## config.mk

```make
export PLATFORM = asap7
export DESIGN_NAME = fetch_unit
export DESIGN_NICKNAME = d
export VERILOG_FILES = /design/src/rtl/fetch_pkg.sv /design/src/rtl/fetch_queue.sv /design/src/rtl/fetch_unit.sv
export SDC_FILE = /design/constraint.sdc
export NUM_CORES = 1
export LEC_CHECK = 0
export ABC_AREA = 1
export BUFFER_PORTS_ARGS = -buffer_cell BUFx2_ASAP7_75t_R
export CAP_MARGIN = 20
export CORE_MARGIN = 1
export CORE_UTILIZATION = 55
export CORNER = TC
export DETAILED_ROUTE_END_ITERATION = 7
export PLACE_DENSITY = 0.85
export SLEW_MARGIN = 20
export SYNTH_ARGS = -nofsm -noshare
export SYNTH_HDL_FRONTEND = slang
export SYNTH_HIERARCHICAL = 1
export SYNTH_MINIMUM_KEEP_SIZE = 0
export SYNTH_SLANG_ARGS = --single-unit
export TNS_END_PERCENT = 5
```

## constraint.sdc

```tcl
# times in ps, capacitances in fF
create_clock -name clk -period 530 [get_ports clk]
set_clock_uncertainty 5 [all_clocks]
set_input_delay 26.5 -clock clk [delete_from_list [all_inputs] [get_ports clk]]
set_output_delay 26.5 -clock clk [all_outputs]
set_load 10 [all_outputs]
```

## src/rtl/fetch_pkg.sv

```systemverilog
`default_nettype none
// ============================================================================
// Module      : fetch_pkg
// Description : Shared types and constants for the fetch unit and its
//               circular fetch queue.
//               Contents:
//                 XLEN       - machine word width
//                 NOP        - instruction shown on an invalid output slot
//                 fq_entry_t - one queue entry {pc, inst}
// Revision    : 1.0 - initial release
// ============================================================================
package fetch_pkg;

  localparam int XLEN = 32;
  localparam logic [XLEN-1:0] NOP = 32'h0000_0013;

  typedef struct packed {
    logic [XLEN-1:0] pc;
    logic [XLEN-1:0] inst;
  } fq_entry_t;

endpackage
`default_nettype wire

```

## src/rtl/fetch_queue.sv

```systemverilog
`default_nettype none
// ============================================================================
// Module      : fetch_queue
// Description : Dual-enqueue / dual-dequeue circular buffer with flush.
//               Owns the head and tail pointers and the occupancy count.
//               Ports:
//                 clk, rst   - clock and synchronous active-high reset
//                 flush      - empties the queue; the dequeue request is ignored
//                 enq        - write two entries at tail and tail+1
//                 wr_data[1:0] - entries to write ([0] goes to tail)
//                 take       - number of head entries consumed (0..3, clamped)
//                 rd_data[1:0] - entries at head and head+1 (raw storage)
//                 count      - occupied entries
// Revision    : 1.0 - initial release
// ============================================================================
module fetch_queue
  import fetch_pkg::*;
#(
  parameter int DEPTH = 8
) (
  input  logic                       clk,
  input  logic                       rst,
  input  logic                       flush,
  input  logic                       enq,
  input  fq_entry_t [1:0]            wr_data,
  input  logic      [1:0]            take,
  output fq_entry_t [1:0]            rd_data,
  output logic [$clog2(DEPTH):0]     count
);

  localparam int PW = $clog2(DEPTH);
  localparam int CW = PW + 1;

  fq_entry_t          r_mem [DEPTH];
  logic [PW-1:0]      r_head;
  logic [PW-1:0]      r_tail;
  logic [CW-1:0]      r_count;
  logic [1:0]         w_avail;
  logic [1:0]         w_take_c;
  logic [PW-1:0]      w_head_p1;
  logic [PW-1:0]      w_tail_p1;

  // Pointer arithmetic wraps naturally because the pointers are exactly
  // log2(DEPTH) bits wide.
  assign w_head_p1 = r_head + PW'(1);
  assign w_tail_p1 = r_tail + PW'(1);

  // Decode can never take more than the slots currently presented.
  always_comb begin
    w_avail  = (r_count > CW'(1)) ? 2'd2 : r_count[1:0];
    w_take_c = (take > w_avail) ? w_avail : take;
  end

  always_ff @(posedge clk) begin
    if (rst || flush) begin
      r_head  <= '0;
      r_tail  <= '0;
      r_count <= '0;
    end else begin
      r_head  <= r_head + PW'(w_take_c);
      r_tail  <= enq ? (r_tail + PW'(2)) : r_tail;
      r_count <= r_count + (enq ? CW'(2) : CW'(0)) - CW'(w_take_c);
    end
  end

  // Storage is not reset; validity comes solely from the count.
  always_ff @(posedge clk) begin
    if (enq) begin
      r_mem[r_tail]    <= wr_data[0];
      r_mem[w_tail_p1] <= wr_data[1];
    end
  end

  assign rd_data[0] = r_mem[r_head];
  assign rd_data[1] = r_mem[w_head_p1];
  assign count      = r_count;

endmodule
`default_nettype wire

```

## src/rtl/fetch_unit.sv

```systemverilog
`default_nettype none
// ============================================================================
// Module      : fetch_unit
// Description : Fetch-side initiator for a dual-issue instruction memory.
//               Drives the fetch PC, captures the two returned words into a
//               circular fetch queue and presents up to two in-order
//               instructions to decode. Redirects flush the queue and reload
//               the PC.
//               Ports:
//                 clk, rst        - clock and synchronous active-high reset
//                 pc_fetch        - registered fetch address
//                 inst_in[1:0]    - words at pc_fetch and pc_fetch+4
//                 redirect_valid  - flush and reload request
//                 redirect_pc     - new fetch target (word aligned internally)
//                 dec_take        - entries consumed by decode this cycle
//                 out_valid[1:0]  - slot valid flags
//                 out_inst[1:0]   - slot instructions (NOP when invalid)
//                 out_pc[1:0]     - slot PCs
//                 fq_count        - occupied queue entries
//                 full_cycles     - saturating count of fetch-blocked cycles
// Revision    : 1.0 - initial release
// ============================================================================
module fetch_unit
  import fetch_pkg::*;
#(
  parameter int               QDepth  = 8,
  parameter logic [XLEN-1:0]  ResetPC = 32'h0000_0000
) (
  input  logic                         clk,
  input  logic                         rst,
  output logic [XLEN-1:0]              pc_fetch,
  input  logic [1:0][XLEN-1:0]         inst_in,
  input  logic                         redirect_valid,
  input  logic [XLEN-1:0]              redirect_pc,
  input  logic [1:0]                   dec_take,
  output logic [1:0]                   out_valid,
  output logic [1:0][XLEN-1:0]         out_inst,
  output logic [1:0][XLEN-1:0]         out_pc,
  output logic [$clog2(QDepth):0]      fq_count,
  output logic [XLEN-1:0]              full_cycles
);

  localparam int CW = $clog2(QDepth) + 1;
  // Enqueue needs two free slots, i.e. count <= QDepth-2.
  localparam logic [CW-1:0] C_ENQ_LIMIT = CW'(QDepth - 2);

  logic [XLEN-1:0]  r_pc;
  logic [XLEN-1:0]  r_full_cycles;
  logic             w_enq;
  logic [XLEN-1:0]  w_redirect_target;
  fq_entry_t [1:0]  w_wr_data;
  fq_entry_t [1:0]  w_rd_data;
  logic [CW-1:0]    w_count;

  // Decision uses only the registered count, so there is no path from
  // dec_take to the memory address.
  assign w_enq             = !redirect_valid && (w_count <= C_ENQ_LIMIT);
  assign w_redirect_target = redirect_pc & ~32'h0000_0003;

  assign w_wr_data[0] = '{pc: r_pc,            inst: inst_in[0]};
  assign w_wr_data[1] = '{pc: r_pc + 32'd4,    inst: inst_in[1]};

  always_ff @(posedge clk) begin
    if (rst) begin
      r_pc          <= ResetPC;
      r_full_cycles <= '0;
    end else begin
      if (redirect_valid) begin
        r_pc <= w_redirect_target;
      end else if (w_enq) begin
        r_pc <= r_pc + 32'd8;
      end
      if (!w_enq && (r_full_cycles != '1)) begin
        r_full_cycles <= r_full_cycles + 32'd1;
      end
    end
  end

  fetch_queue #(
    .DEPTH (QDepth)
  ) u_fetch_queue (
    .clk     (clk),
    .rst     (rst),
    .flush   (redirect_valid),
    .enq     (w_enq),
    .wr_data (w_wr_data),
    .take    (dec_take),
    .rd_data (w_rd_data),
    .count   (w_count)
  );

  for (genvar gi = 0; gi < 2; gi++) begin : g_slot
    assign out_valid[gi] = (w_count > CW'(gi));
    assign out_inst[gi]  = out_valid[gi] ? w_rd_data[gi].inst : NOP;
    assign out_pc[gi]    = w_rd_data[gi].pc;
  end

  assign pc_fetch    = r_pc;
  assign fq_count    = w_count;
  assign full_cycles = r_full_cycles;

endmodule
`default_nettype wire

```

# Word level (Yosys, flattened, before mapping)
# Memories as Yosys holds them, arrays and structs flattened. A register that Yosys moved wholly into a read port is not among the register bits.
# Cells that the tools add are included.
word_totals:
  regBits: 74
  elab_cells: 38
  romBits: 0
  ramBits: 512
  in_bits: 101
  latchBits: 0
  mem_count: 1
mem_list:
  columns: ["name", "depth", "word_bits", "rd", "rd_clocked_by_memory_dff", "write_ports", "line", "source"]
  rows:
  - ["u_fetch_queue.r_mem", 8, 64, 2, 1, 2, "fetch_queue.sv:34", "fq_entry_t r_mem [DEPTH];"]
op_classes:
  muxes: 10
  n_mul: 0
  add_sub_neg: 9
  magnitude_cmp: 4
  eq_ne: 1
  shifts: 0
  div: 0
  bitwise: 0
  reduce_logical: 7
ops:
  columns: ["cell", "count"]
  rows:
  - ["32-bit two-way mux", 4]
  - ["32-bit by 1-bit adder with 32-bit output, second input constant", 1]
  - ["32-bit by 3-bit adder with 32-bit output, second input constant", 1]
  - ["32-bit by 4-bit adder with 32-bit output, second input constant", 1]
  - ["32-bit inequality test, second input constant", 1]
  - ["4-bit by 1-bit > comparator with 1-bit output, second input constant", 2]
  - ["3-bit by 1-bit adder with 3-bit output, second input constant", 2]
  - ["2-bit two-way mux", 3]
  - ["4-bit adder", 1]
  - ["4-bit by 3-bit <= comparator with 1-bit output, second input constant", 1]
  - ["4-bit by 2-bit subtractor with 4-bit output", 1]
  - ["3-bit by 2-bit adder with 3-bit output", 1]
  - ["3-bit by 2-bit adder with 3-bit output, second input constant", 1]
  - ["3-bit two-way mux", 1]
  - ["2-bit > comparator", 1]
  - ["1-bit logical AND", 2]
  - ["1-bit logical NOT", 2]
  - ["1-bit two-way mux", 2]
  - ["2-bit nonzero test", 1]
  - ["2-bit OR reduction", 1]
  - ["1-bit logical OR", 1]

# Depth between registers and ports, before layout
# Gate-level depths: netlist of run 1.
logic_depth:
  word_depth: 6
  depth_mapped: 13
  depth_no_buf: 10

# By module
# The synthesis of run 1 kept the hierarchy.
by_module_without_submodules:
  columns: ["mod", "cells_per_inst", "area_each_um2", "instances", "seq_area_each_um2"]
  rows:
  - ["fetch_queue", 3323, 431.787, 1, 151.924]
  - ["fetch_unit", 762, 84.608, 1, 18.079]

# Worst setup path before layout of run 1
# Ideal clock, no wire load.
synth_path:
  kind: "reg2reg"
  startpoint: "reg u_fetch_queue.r_count[2] (netlist: u_fetch_queue/count[2])"
  endpoint: "reg u_fetch_queue.r_count[2] (netlist: u_fetch_queue/count[2])"
  stages_incl_launch_ff: 12
  path_slack_ps: 39.6
  t_arrival_ps: 464.0
  t_required_ps: 503.5
  period_less_slack_ps: 490.4
  path_buffers: 2
  setup_time_ps: 21.5
  path_cell_list: "DFFHQNx1 INVx1 NAND3x1 NAND2x1 INVx1 BUFx3 BUFx3 INVx2 FAx1 AND2x2 FAx1 NOR2x1"
synth_between:
  elab_chain_cells: 5
  word_cells_on_any_way: 9
synth_lines:
  columns: ["element", "line", "source"]
  rows:
  - ["start: declaration", "fetch_queue.sv:37", "logic [CW-1:0] r_count;"]
  - ["start signal: assignment", "fetch_queue.sv:62", "r_count <= r_count + (enq ? CW'(2) : CW'(0)) - CW'(w_take_c);"]
  - ["4-bit by 3-bit <= comparator with 1-bit output", "fetch_unit.sv:57", "assign w_enq = !redirect_valid && (w_count <= C_ENQ_LIMIT);"]
  - ["1-bit logical AND", "fetch_unit.sv:57", null]
  - ["named net w_enq", "fetch_unit.sv:49", "logic w_enq;"]
  - ["2-bit two-way mux", "fetch_queue.sv:62", null]
  - ["4-bit adder", "fetch_queue.sv:62", null]
  - ["4-bit by 2-bit subtractor with 4-bit output", "fetch_queue.sv:62", null]
# The timed path passes the listed nets, and every way through them passes these cells.
# A chain may end at the register's enable or synchronous reset.

==> reports/metrics.cfg, run 1 <==
[run_status]
outcome = finished clean

[logic_synthesis]
synth-seq-area-share_pct = 32.9
synthAdderAreaFrac_pct = 0.119
synth_compound_area_share_pct = 34.6
synthDistinctLibCells = 38
synth_top_area_cell = DFFHQNx1
synth_flop_cell = DFFHQNx1
syn_area_um2 = 516
synthTopCellsByArea = DFFHQNx1 33%, NOR2x1 9.5%, AO21x1 8.6%, OA21x2 7.7%, OAI21x1 7.5%
synth_top_area_share_pct = 32.9
synth-seq-cells = 583
synth_comb_area_leader = compound AO/OA/AOI/OAI gates
postSynthAreaPerCell_um2 = 0.126
synth.top_cells.by_count = 583 x DFFHQNx1, 560 x NOR2x1, 508 x AO21x1, 389 x OA21x2, 340 x NAND2x1
yosysMostFrequentCell = DFFHQNx1
async_reset_ff_share_pct = 0
yosys_warnings = 33
syn_inst = 4085
synth_xor_area_share_pct = 0.807
yosys.area_share.simple_pct = 24.1

[route]
drt_wl_total_mm = 11.9
vias_per_cell = 7.87
wl_per_cell_um = 2.44
ant_nets = 0
remaining_drc_errors = 0
vias = 38300
detail_route.first_pass.iterations = 4
drtIter0Drc = 653

[timing]
slew_headroom_pct = 2.60
finalWorstSetupSlack_ps = 14.8
rsz0062_at_grt = false
worst_pin_slew_ps = 312
tns_ps = 0
finalCritPeriodShare_pct = 97.2
hold_viol_final = 0
fmax_mhz = 1940
min_period_ps = 515
drv_slew = 0
finalSetupViolations = 0

[hold_path]
min-delay-start = inst_in[56]
hold_class = in -> reg

[power]
vdd_drop_max_v = 0.00503
p_sw_share_pct = 42.6
combPwrFrac_pct = 48.2
power.share.clock_pct = 14.4
power_density_nw_per_um2 = 12200
p_switching_w = 0.00295
power_frac_seq_pct = 37.4
intPower_w = 0.00398
p_leak_nw = 533

[floorplanning]
core_area_um2 = 933
die_w_um = 32.6
floorplan.initialDensity_pct = 55.4
rows = 113
die_y_um = 32.6
ioPinCount = 299
die_area_um2 = 1070

[global_route]
grt_pass1_wl_mm = 18.5
grt_pass1_vias = 35500
grt_max_degree = 139
grt_usage_pct = 13.1
overflow = 0

[layout]
nNetsFinal = 4660
drive_gt1_share_pct = 36.4
num_antenna_cells = 0
synthToLayoutAreaGrowth_pct = 10.3
final_cell_area_um2 = 570

[cts]
cts_sinks = 583
clockBufferDepth = 3
clk_latency_ps = 98
cts_buffers = 35
cts_root_buf = BUFx8
clkTransAtPathRegs_ps = 17
cts_max_level = 2
cts_tree = done

[critical_path]
end_kind = output pin
crit_arrival_ps = 484
worstSetupPathType = reg -> out
r2r_start = u_fetch_queue/count[1]
path_common_cell = NAND2x1
startpoint = u_fetch_queue/r_head[1]
path_max_fanout = 100
crit_slowest_cell = DFFHQNx3
crit_path_cell_trace = BUFx10, NAND2x1, AOI21x1, NAND2x1, OAI21x1, AND2x2, BUFx2
slowest_delay_ps = 82
crit_buf_inv = 2
required_ps = 499
crit_family = simple AND/OR/NAND/NOR gates
cp-start-kind = flip-flop

[place]
io_buffer_count = 294
place_area_um2 = 524
dp_hpwl_mm = 7.25
dpl_worst_slack_ps = 70.0
gp_congestion = 0.565

[flow_run]
drv_cap = 0

[flip-flops by register name (all words and copies together) (netlist names)]
| name | count |
|---|---|
| u_fetch_queue/r_head | 3 |
| pc_fetch | 30 |
| full_cycles | 32 |
| u_fetch_queue/r_mem | 512 |
| u_fetch_queue/count | 4 |
| u_fetch_queue/r_tail | 2 |
[stage by stage]
step	cells	hold slack [ps]	power, W	util, %
2_1_floorplan	4102	28.8	0.00543	-
3_3_place_gp	4384	46.9	0.00582	56.2
3_5_place_dp	4384	47.3	0.00586	56.2
4_1_cts	4859	0.0425	0.00691	61.0
5_1_grt	4865	0.278	0.00712	61.1
6_report	4865	4.69	0.00693	61.1
[power groups by stage]
stage | registers (W) | clock network (W) | logic (W)
after CTS | 0.00259 | 0.00100 | 0.00332
after detailed placement | 0.00263 | 0 | 0.00323
after global placement | 0.00263 | 0 | 0.00319
after floorplan | 0.00257 | 0 | 0.00286
after global routing | 0.00261 | 0.00104 | 0.00346
final | 0.00259 | 0.000999 | 0.00334
[layout by cell type, fill, tap and decap left out, types with 4 or more instances in the layout]
cell      instances
INVx3            10
AND3x1           19
INVx1           111
BUFx8             5
OR2x2            86
AOI21x1         140
NOR2x1          560
AO21x1          508
DFFHQNx1        579
AO22x1            7
BUFx2           709
AOI22x1         146
AND2x2          223
BUFx10           13
NOR2x2           11
NAND3x1          15
TIELOx1          18
BUFx16f          31
NAND2x2          66
AOI211x1         14
OA21x2          389
NAND2x1         339
BUFx3            37
OR3x1             6
INVx2             4
NOR3x1           14
BUFx6f           29
AND4x1            4
OAI22x1          96
XOR2x2           26
OAI21x1         334
[metal layers]
layer	track usage (%)	wire length, um	up-vias
M6	0	0	0
M7	0	0	-
M5	1.98	264	0
M3	28.3	6040	2408
M2	30.7	4310	20900
M4	2.52	1280	266
M1	-	-	14700
[final cells by class]
type                            count  area (um^2)
Clock buffer                       46         12.3
Multi-Input combinational cell   3014          308
Inverter                          120         5.73
Tap cell                          283         8.25
Sequential cell                   583          170
Clock inverter                     17         2.27
Timing Repair Buffer              784         62.0
Fill cell                        4468          363
Tie cell                           18        0.787
[worst reg2reg max path, delay by kind of cell, from the launching register on]
family / cells / stage delay (ps)
buffers and inverters: 5 / 181
and+or+nand+nor: 4 / 215
DFF: 1 / 69
AOI/OAI and AO/OA: 1 / 28
[cells by family (layout without fill, tap and decap cells)]
logic type,count (synthesis),in the layout
other cells,1,18
flops,583,583
buf+inv,487,967
simple gates,1346,1346
fa+ha+maj,3,3
compound gates,1639,1639
xor+xnor,26,26
[path summary, 6_finish.rpt]
| check | depth (start not counted) | slack (ps) | end |
|---|---|---|---|
| max | 7 | 15 | out_inst[26] |
| max reg2reg | 10 | 21 | u_fetch_queue/r_mem[2][25] |
| min reg2reg | 1 | 54 | full_cycles[31] |
| min | 5 | 5 | u_fetch_queue/r_mem[3][24] |
[repair_timing]
item | CTS | global route
setup buffers | 0 | 4
endpoints found under the hold margin | 290 | 2
hold buffers | 412 | 1
endpoints found under the setup margin | 0 | 47
gates resized for setup | 0 | 2
(Power assumes the default switching activity.)
==> run 2: changes to the inputs <==
==> constraint.sdc (replaced) <==
# times in ps, capacitances in fF
create_clock -name clk -period 480 [get_ports clk]
set_clock_uncertainty 5 [all_clocks]
set_input_delay 24 -clock clk [delete_from_list [all_inputs] [get_ports clk]]
set_output_delay 24 -clock clk [all_outputs]
set_load 10 [all_outputs]
==> reports/metrics.cfg, run 2 (same netlist as run 1, synthesis figures left out) <==
[global_route]
grt_pass1_wl_mm = 18.6  ; was 18.5 mm
grt_max_degree = 175  ; was 139
grt_pass1_vias = 35200  ; was 35,500
overflow = 0  ; unchanged
grt_usage_pct = 13.2  ; was 13.1%

[layout]
final_cells = 4892  ; was 4,865
largest_reg_flops = 512  ; unchanged
layout_common_cells = 739 x BUFx2, 579 x DFFHQNx1, 560 x NOR2x1  ; was 709 x BUFx2, 579 x DFFHQNx1, 560 x NOR2x1
ff_latch_area_um2 = 170  ; unchanged
layout_commonest_cell = BUFx2  ; unchanged
synthToLayoutAreaGrowth_pct = 11.1  ; was 10.3%
num_antenna_cells = 0  ; unchanged
nNetsFinal = 4686  ; was 4,660
largest-register = u_fetch_queue/r_mem  ; unchanged
multiInputGateArea_um2 = 308  ; unchanged
drive_gt1_share_pct = 36.8  ; was 36.4%
nFillCells = 4459  ; was 4,468

[floorplanning]
ioPinCount = 299  ; unchanged
core_area_um2 = 933  ; unchanged
die_w_um = 32.6  ; unchanged
rows = 113  ; unchanged
die_y_um = 32.6  ; unchanged
die_area_um2 = 1070  ; unchanged
floorplan.initialDensity_pct = 55.4  ; unchanged

[run_status]
outcome = finished, violations left  ; was finished clean
violations = slew limit, setup timing

[cts]
cts_tree = done  ; unchanged
cts_max_level = 2  ; unchanged
cts_root_buf = BUFx8  ; unchanged
cts_buffers = 35  ; unchanged
clk_latency_ps = 96  ; was 98 ps
clkTransAtPathRegs_ps = 17  ; about the same
cts_sinks = 583  ; unchanged
clockBufferDepth = 3  ; unchanged

[critical_path]
rr_worst_depth = 10  ; unchanged
worstSetupPathType = reg -> out  ; unchanged
crit_slowest_cell = DFFHQNx3  ; unchanged
crit_path_cell_trace = BUFx12f, NAND2x1, AOI21x1, NAND2x1, OAI21x1, AO21x1, BUFx2  ; was BUFx10, NAND2x1, AOI21x1, NAND2x1, OAI21x1, AND2x2, BUFx2
crit_buf_inv = 2  ; unchanged
cp.depth = 7  ; unchanged
required_ps = 451  ; was 499 ps
cp-start-kind = flip-flop  ; unchanged
r2r_start = u_fetch_queue/count[0]  ; was u_fetch_queue/count[1]
path_common_cell = NAND2x1  ; unchanged
r2r-end = u_fetch_queue/r_mem[5][26]  ; was u_fetch_queue/r_mem[2][25]
slowest_delay_ps = 97  ; was 82 ps
r2r_setup_slack_ps = -0.9  ; was 21 ps
path_max_fanout = 133  ; was 100
end_kind = output pin  ; unchanged
crit_arrival_ps = 528  ; was 484 ps
crit_family = flip-flops  ; was simple AND/OR/NAND/NOR gates

[place]
dp_hpwl_mm = 7.24  ; was 7.25 mm
io_buffer_count = 294  ; unchanged
dp.cells = 4384  ; unchanged
gp_congestion = 0.566  ; was 0.565

[timing]
drv_slew = 85  ; was 0
fin_worst_hold_slack_ps = 8.04  ; was 4.69 ps
worst_pin_slew_ps = 396  ; was 312 ps
finalWorstSetupSlack_ps = -76.6  ; was 14.8 ps
tns_ps = -943  ; was 0 ps
hold_viol_final = 0  ; unchanged
finalSetupViolations = 26  ; was 0
slew_headroom_pct = -23.6  ; was 2.60%
finalCritPeriodShare_pct = 116
min_period_ps = 557
rsz0062_at_grt = true  ; was false
fmax_mhz = 1800

[flow_run]
drv_cap = 0  ; unchanged

[route]
drt_wl_total_mm = 12.1  ; was 11.9 mm
wl_m2_mm = 4.29  ; was 4.31 mm
remaining_drc_errors = 0  ; unchanged
drtIter0Drc = 684  ; was 653
detail_route.first_pass.iterations = 6  ; was 4
vias = 38100  ; was 38,300
vias_per_cell = 7.80  ; was 7.87
ant_nets = 0  ; unchanged
m3WireLength_mm = 6.17  ; was 6.04 mm
wl_per_cell_um = 2.47  ; was 2.44 um
wl_m4_mm = 1.35  ; was 1.28 mm

[power]
power_density_nw_per_um2 = 13500  ; was 12,200 nW/um^2
p_leak_nw = 539  ; was 533 nW
vdd_drop_max_v = 0.00492  ; was 0.00503 V
fin_total_pwr_w = 0.00772  ; was 0.00693 W

[hold_path]
min-delay-start = inst_in[45]  ; was inst_in[56]
hold_end = u_fetch_queue/r_mem[3][13]  ; was u_fetch_queue/r_mem[3][24]
hold_class = in -> reg  ; unchanged
hold_path_depth = 5  ; unchanged

[run 2: changes by cell type in the layout (fill, tap and decap cells not counted), sizes merged]
cell     change
BUF         +31
CKINVDC      +1
INV          -5
[run 2: worst min-delay path, stage by stage]
cell	delay [ps]
BUFx2	15
BUFx2	18
BUFx2	18
BUFx2	22
AO21x1	22
[run 2: how the worst max path moves through the flow]
stage | start | endpoint | slack (ps)
5_1_grt | u_fetch_queue/r_head[1] | out_inst[11] | -6
3_5_place_dp | u_fetch_queue/count[2] | u_fetch_queue/r_mem[4][22] | 83
3_3_place_gp | u_fetch_queue/count[2] | u_fetch_queue/r_mem[4][28] | 88
6_report | u_fetch_queue/r_head[1] | out_inst[1] | -77
2_1_floorplan | u_fetch_queue/count[3] | u_fetch_queue/count[2] | 3
4_1_cts | u_fetch_queue/r_head[0] | out_inst[63] | -4
[run 2: what timing repair did]
| action | CTS | global route |
|---|---|---|
| setup buffers | 0 | 5 |
| endpoints found under the hold margin | 290 | 3 |
| pin swaps | 0 | 1 |
| setup endpoints to repair | 46 | 111 |
| resized for setup | 12 | 9 |
| hold buffers | 437 | 1 |
| cloned | 0 | 1 |
[run 2: stage by stage]
stage	cell area, um^2	setup WS (ps)	utilization [%]
after floorplan	517	2.79	-
after global placement	525	87.7	56.3
after detailed placement	525	82.9	56.3
after CTS	573	-3.66	61.4
after global routing	574	-5.82	61.5
final	574	-76.6	61.5
[run 2: power breakdown]
part | internal (W) | switching (W)
Sequential | 0.00229 | 0.000565
Combinational | 0.00155 | 0.00216
Clock | 0.000600 | 0.000550
Total | 0.00445 | 0.00327
[run 2: layer usage]
metal	vias up	global-route usage, %
M7	-	0
M6	0	0
M5	2	1.88
M4	269	2.54
M3	2441	28.4
M2	20700	31.1
M1	14700	-
[run 2: cell type report]
class,count,area share [%]
Tie cell,18,0.137
Inverter,120,1.02
Multi-Input combinational cell,3014,53.7
Timing Repair Buffer,809,11.3
Clock buffer,52,2.33
Timing Repair inverter,1,0.0203
Tap cell,283,1.44
Sequential cell,583,29.7
Clock inverter,12,0.391
==> run 3: changes to the inputs <==
--- a/config.mk
+++ b/config.mk
@@ -12,8 +12,9 @@
 export CORE_UTILIZATION = 55
 export CORNER = TC
 export DETAILED_ROUTE_END_ITERATION = 7
+export MAX_ROUTING_LAYER = M5
 export PLACE_DENSITY = 0.85
-export SLEW_MARGIN = 20
+export SLEW_MARGIN = 0
 export SYNTH_ARGS = -nofsm -noshare
 export SYNTH_HDL_FRONTEND = slang
 export SYNTH_HIERARCHICAL = 1
==> reports/metrics.cfg, run 3 (same netlist as run 1, synthesis figures left out) <==
[route]
drtIter0Drc = 604  ; was 684
vias_per_cell = 7.81  ; was 7.80
remaining_drc_errors = 0  ; unchanged
vias = 38100  ; about the same
ant_nets = 0  ; unchanged
wl_per_cell_um = 2.45  ; was 2.47 um
drt_wl_total_mm = 11.9  ; was 12.1 mm
detail_route.first_pass.iterations = 4  ; was 6

[cts]
cts_max_level = 2  ; unchanged
clk_latency_ps = 95  ; was 96 ps
clkTransAtPathRegs_ps = 17  ; about the same
cts_sinks = 583  ; unchanged
cts_root_buf = BUFx8  ; unchanged
cts_tree = done  ; unchanged
clockBufferDepth = 3  ; unchanged
cts_buffers = 35  ; unchanged

[timing]
slew_headroom_pct = 16.3  ; was -23.6%
drv_slew = 0  ; was 85
min_period_ps = 483  ; was 557 ps
tns_ps = -2.53  ; was -943 ps
finalWorstSetupSlack_ps = -2.53  ; was -76.6 ps
worst_pin_slew_ps = 268  ; was 396 ps
hold_viol_final = 0  ; unchanged
rsz0062_at_grt = true  ; unchanged
finalSetupViolations = 1  ; was 26
fmax_mhz = 2070  ; was 1800 MHz
finalCritPeriodShare_pct = 101  ; was 116%

[layout]
drive_gt1_share_pct = 36.5  ; was 36.8%
multiInputGateArea_um2 = 308  ; unchanged
final_cells = 4875  ; was 4,892
largest_reg_flops = 512  ; unchanged
num_antenna_cells = 0  ; unchanged
nNetsFinal = 4672  ; was 4,686
largest-register = u_fetch_queue/r_mem  ; unchanged
ff_latch_area_um2 = 170  ; about the same
nFillCells = 4395  ; was 4,459
synthToLayoutAreaGrowth_pct = 10.9  ; was 11.1%
layout_commonest_cell = BUFx2  ; unchanged
layout_common_cells = 719 x BUFx2, 580 x DFFHQNx1, 560 x NOR2x1  ; was 739 x BUFx2, 579 x DFFHQNx1, 560 x NOR2x1
final_cell_area_um2 = 573  ; was 574 um^2

[floorplanning]
die_w_um = 32.6  ; unchanged
rows = 113  ; unchanged
floorplan.initialDensity_pct = 55.4  ; unchanged
ioPinCount = 299  ; unchanged
die_y_um = 32.6  ; unchanged
core_area_um2 = 933  ; unchanged
die_area_um2 = 1070  ; unchanged

[critical_path]
worstSetupPathType = reg -> out  ; unchanged
r2r_setup_slack_ps = 37  ; was -0.9 ps
crit_arrival_ps = 454  ; was 528 ps
required_ps = 451  ; about the same
path_max_fanout = 52  ; was 133
rr_worst_depth = 9  ; was 10
end_kind = output pin  ; unchanged
r2r-end = u_fetch_queue/r_mem[5][23]  ; was u_fetch_queue/r_mem[5][26]
cp-start-kind = flip-flop  ; unchanged
r2r_start = u_fetch_queue/count[2]  ; was u_fetch_queue/count[0]

[power]
vdd_drop_max_v = 0.00491  ; was 0.00492 V
power_density_nw_per_um2 = 13500  ; about the same
p_leak_nw = 540  ; was 539 nW

[global_route]
grt_usage_pct = 17.1  ; was 13.2%
grt_pass1_vias = 35100  ; was 35,200
grt_max_degree = 170  ; was 175
grt_pass1_wl_mm = 18.5  ; was 18.6 mm
overflow = 0  ; unchanged

[hold_path]
min-delay-start = inst_in[63]  ; was inst_in[45]
hold_class = in -> reg  ; unchanged
hold_path_depth = 5  ; unchanged
hold_end = u_fetch_queue/r_mem[3][31]  ; was u_fetch_queue/r_mem[3][13]

[place]
dp.cells = 4385  ; was 4,384
gp_congestion = 0.599  ; was 0.566
dp_hpwl_mm = 7.26  ; was 7.24 mm
io_buffer_count = 294  ; unchanged
place_area_um2 = 525  ; about the same

[run_status]
violations = setup timing  ; was slew limit, setup timing
outcome = finished, violations left  ; unchanged

[flow_run]
drv_cap = 0  ; unchanged

-- run 3: cell type report --
type	count	area share (%)
tie	18	0.137
timing repair buffer	796	11.3
tap	283	1.44
clock inverter	5	0.127
multi-input combinational	3014	53.8
inverter	120	1.02
clock buffer	56	2.52
sequential	583	29.7
-- run 3: what timing repair did --
action                     4_1_cts  5_1_grt
resized for setup                5       21
setup buffers                    6        0
hold endpoints to repair       289        1
hold buffers                   422        1
setup endpoints to repair       74       50
-- run 3: critical path: stages (launching register included) --
cell,delay [ps]
DFFHQNx3,71
BUFx6f,29
BUFx4,44
AND2x2,58
AOI211x1,18
OAI21x1,17
NAND2x1,27
BUFx2,42
-- run 3: worst max-delay path by stage --
stage | start | end | slack [ps]
global route | u_fetch_queue/r_head[0] | out_pc[8] | -10
CTS | u_fetch_queue/r_head[1] | out_inst[36] | 2
floorplan | u_fetch_queue/count[3] | u_fetch_queue/count[2] | 3
global placement | u_fetch_queue/r_head[0] | out_inst[63] | 68
finish | u_fetch_queue/r_head[0] | out_pc[8] | -3
detailed placement | u_fetch_queue/r_head[0] | out_inst[63] | 67
-- run 3: per-stage QoR --
stage / power [W] / hold slack (ps) / utilization, % / setup slack [ps]
floorplan: 0.00600 / 26.3 / - / 2.79
global placement: 0.00644 / 44.3 / 56.3 / 67.6
detailed placement: 0.00648 / 44.6 / 56.3 / 66.9
CTS: 0.00771 / 0.0164 / 61.3 / 1.77
global route: 0.00794 / 0.788 / 61.4 / -10.4
finish: 0.00773 / 4.95 / 61.4 / -2.53
-- run 3: power by group --
group	total (W)	internal (W)	switching [W]
logic	0.00372	0.00156	0.00216
registers	0.00286	0.00229	0.000564
clock network	0.00115	0.000633	0.000521
-- run 3: per-layer routing --
metal	wire, um	part of all wire (%)	track usage [%]	vias up
M2	4280	36	30.4	20700
M3	6150	52	28.7	2473
M7	0	0	-	-
M1	-	-	-	14700
M6	0	0	-	0
M5	272	2.3	2.05	0
M4	1240	10	2.36	254
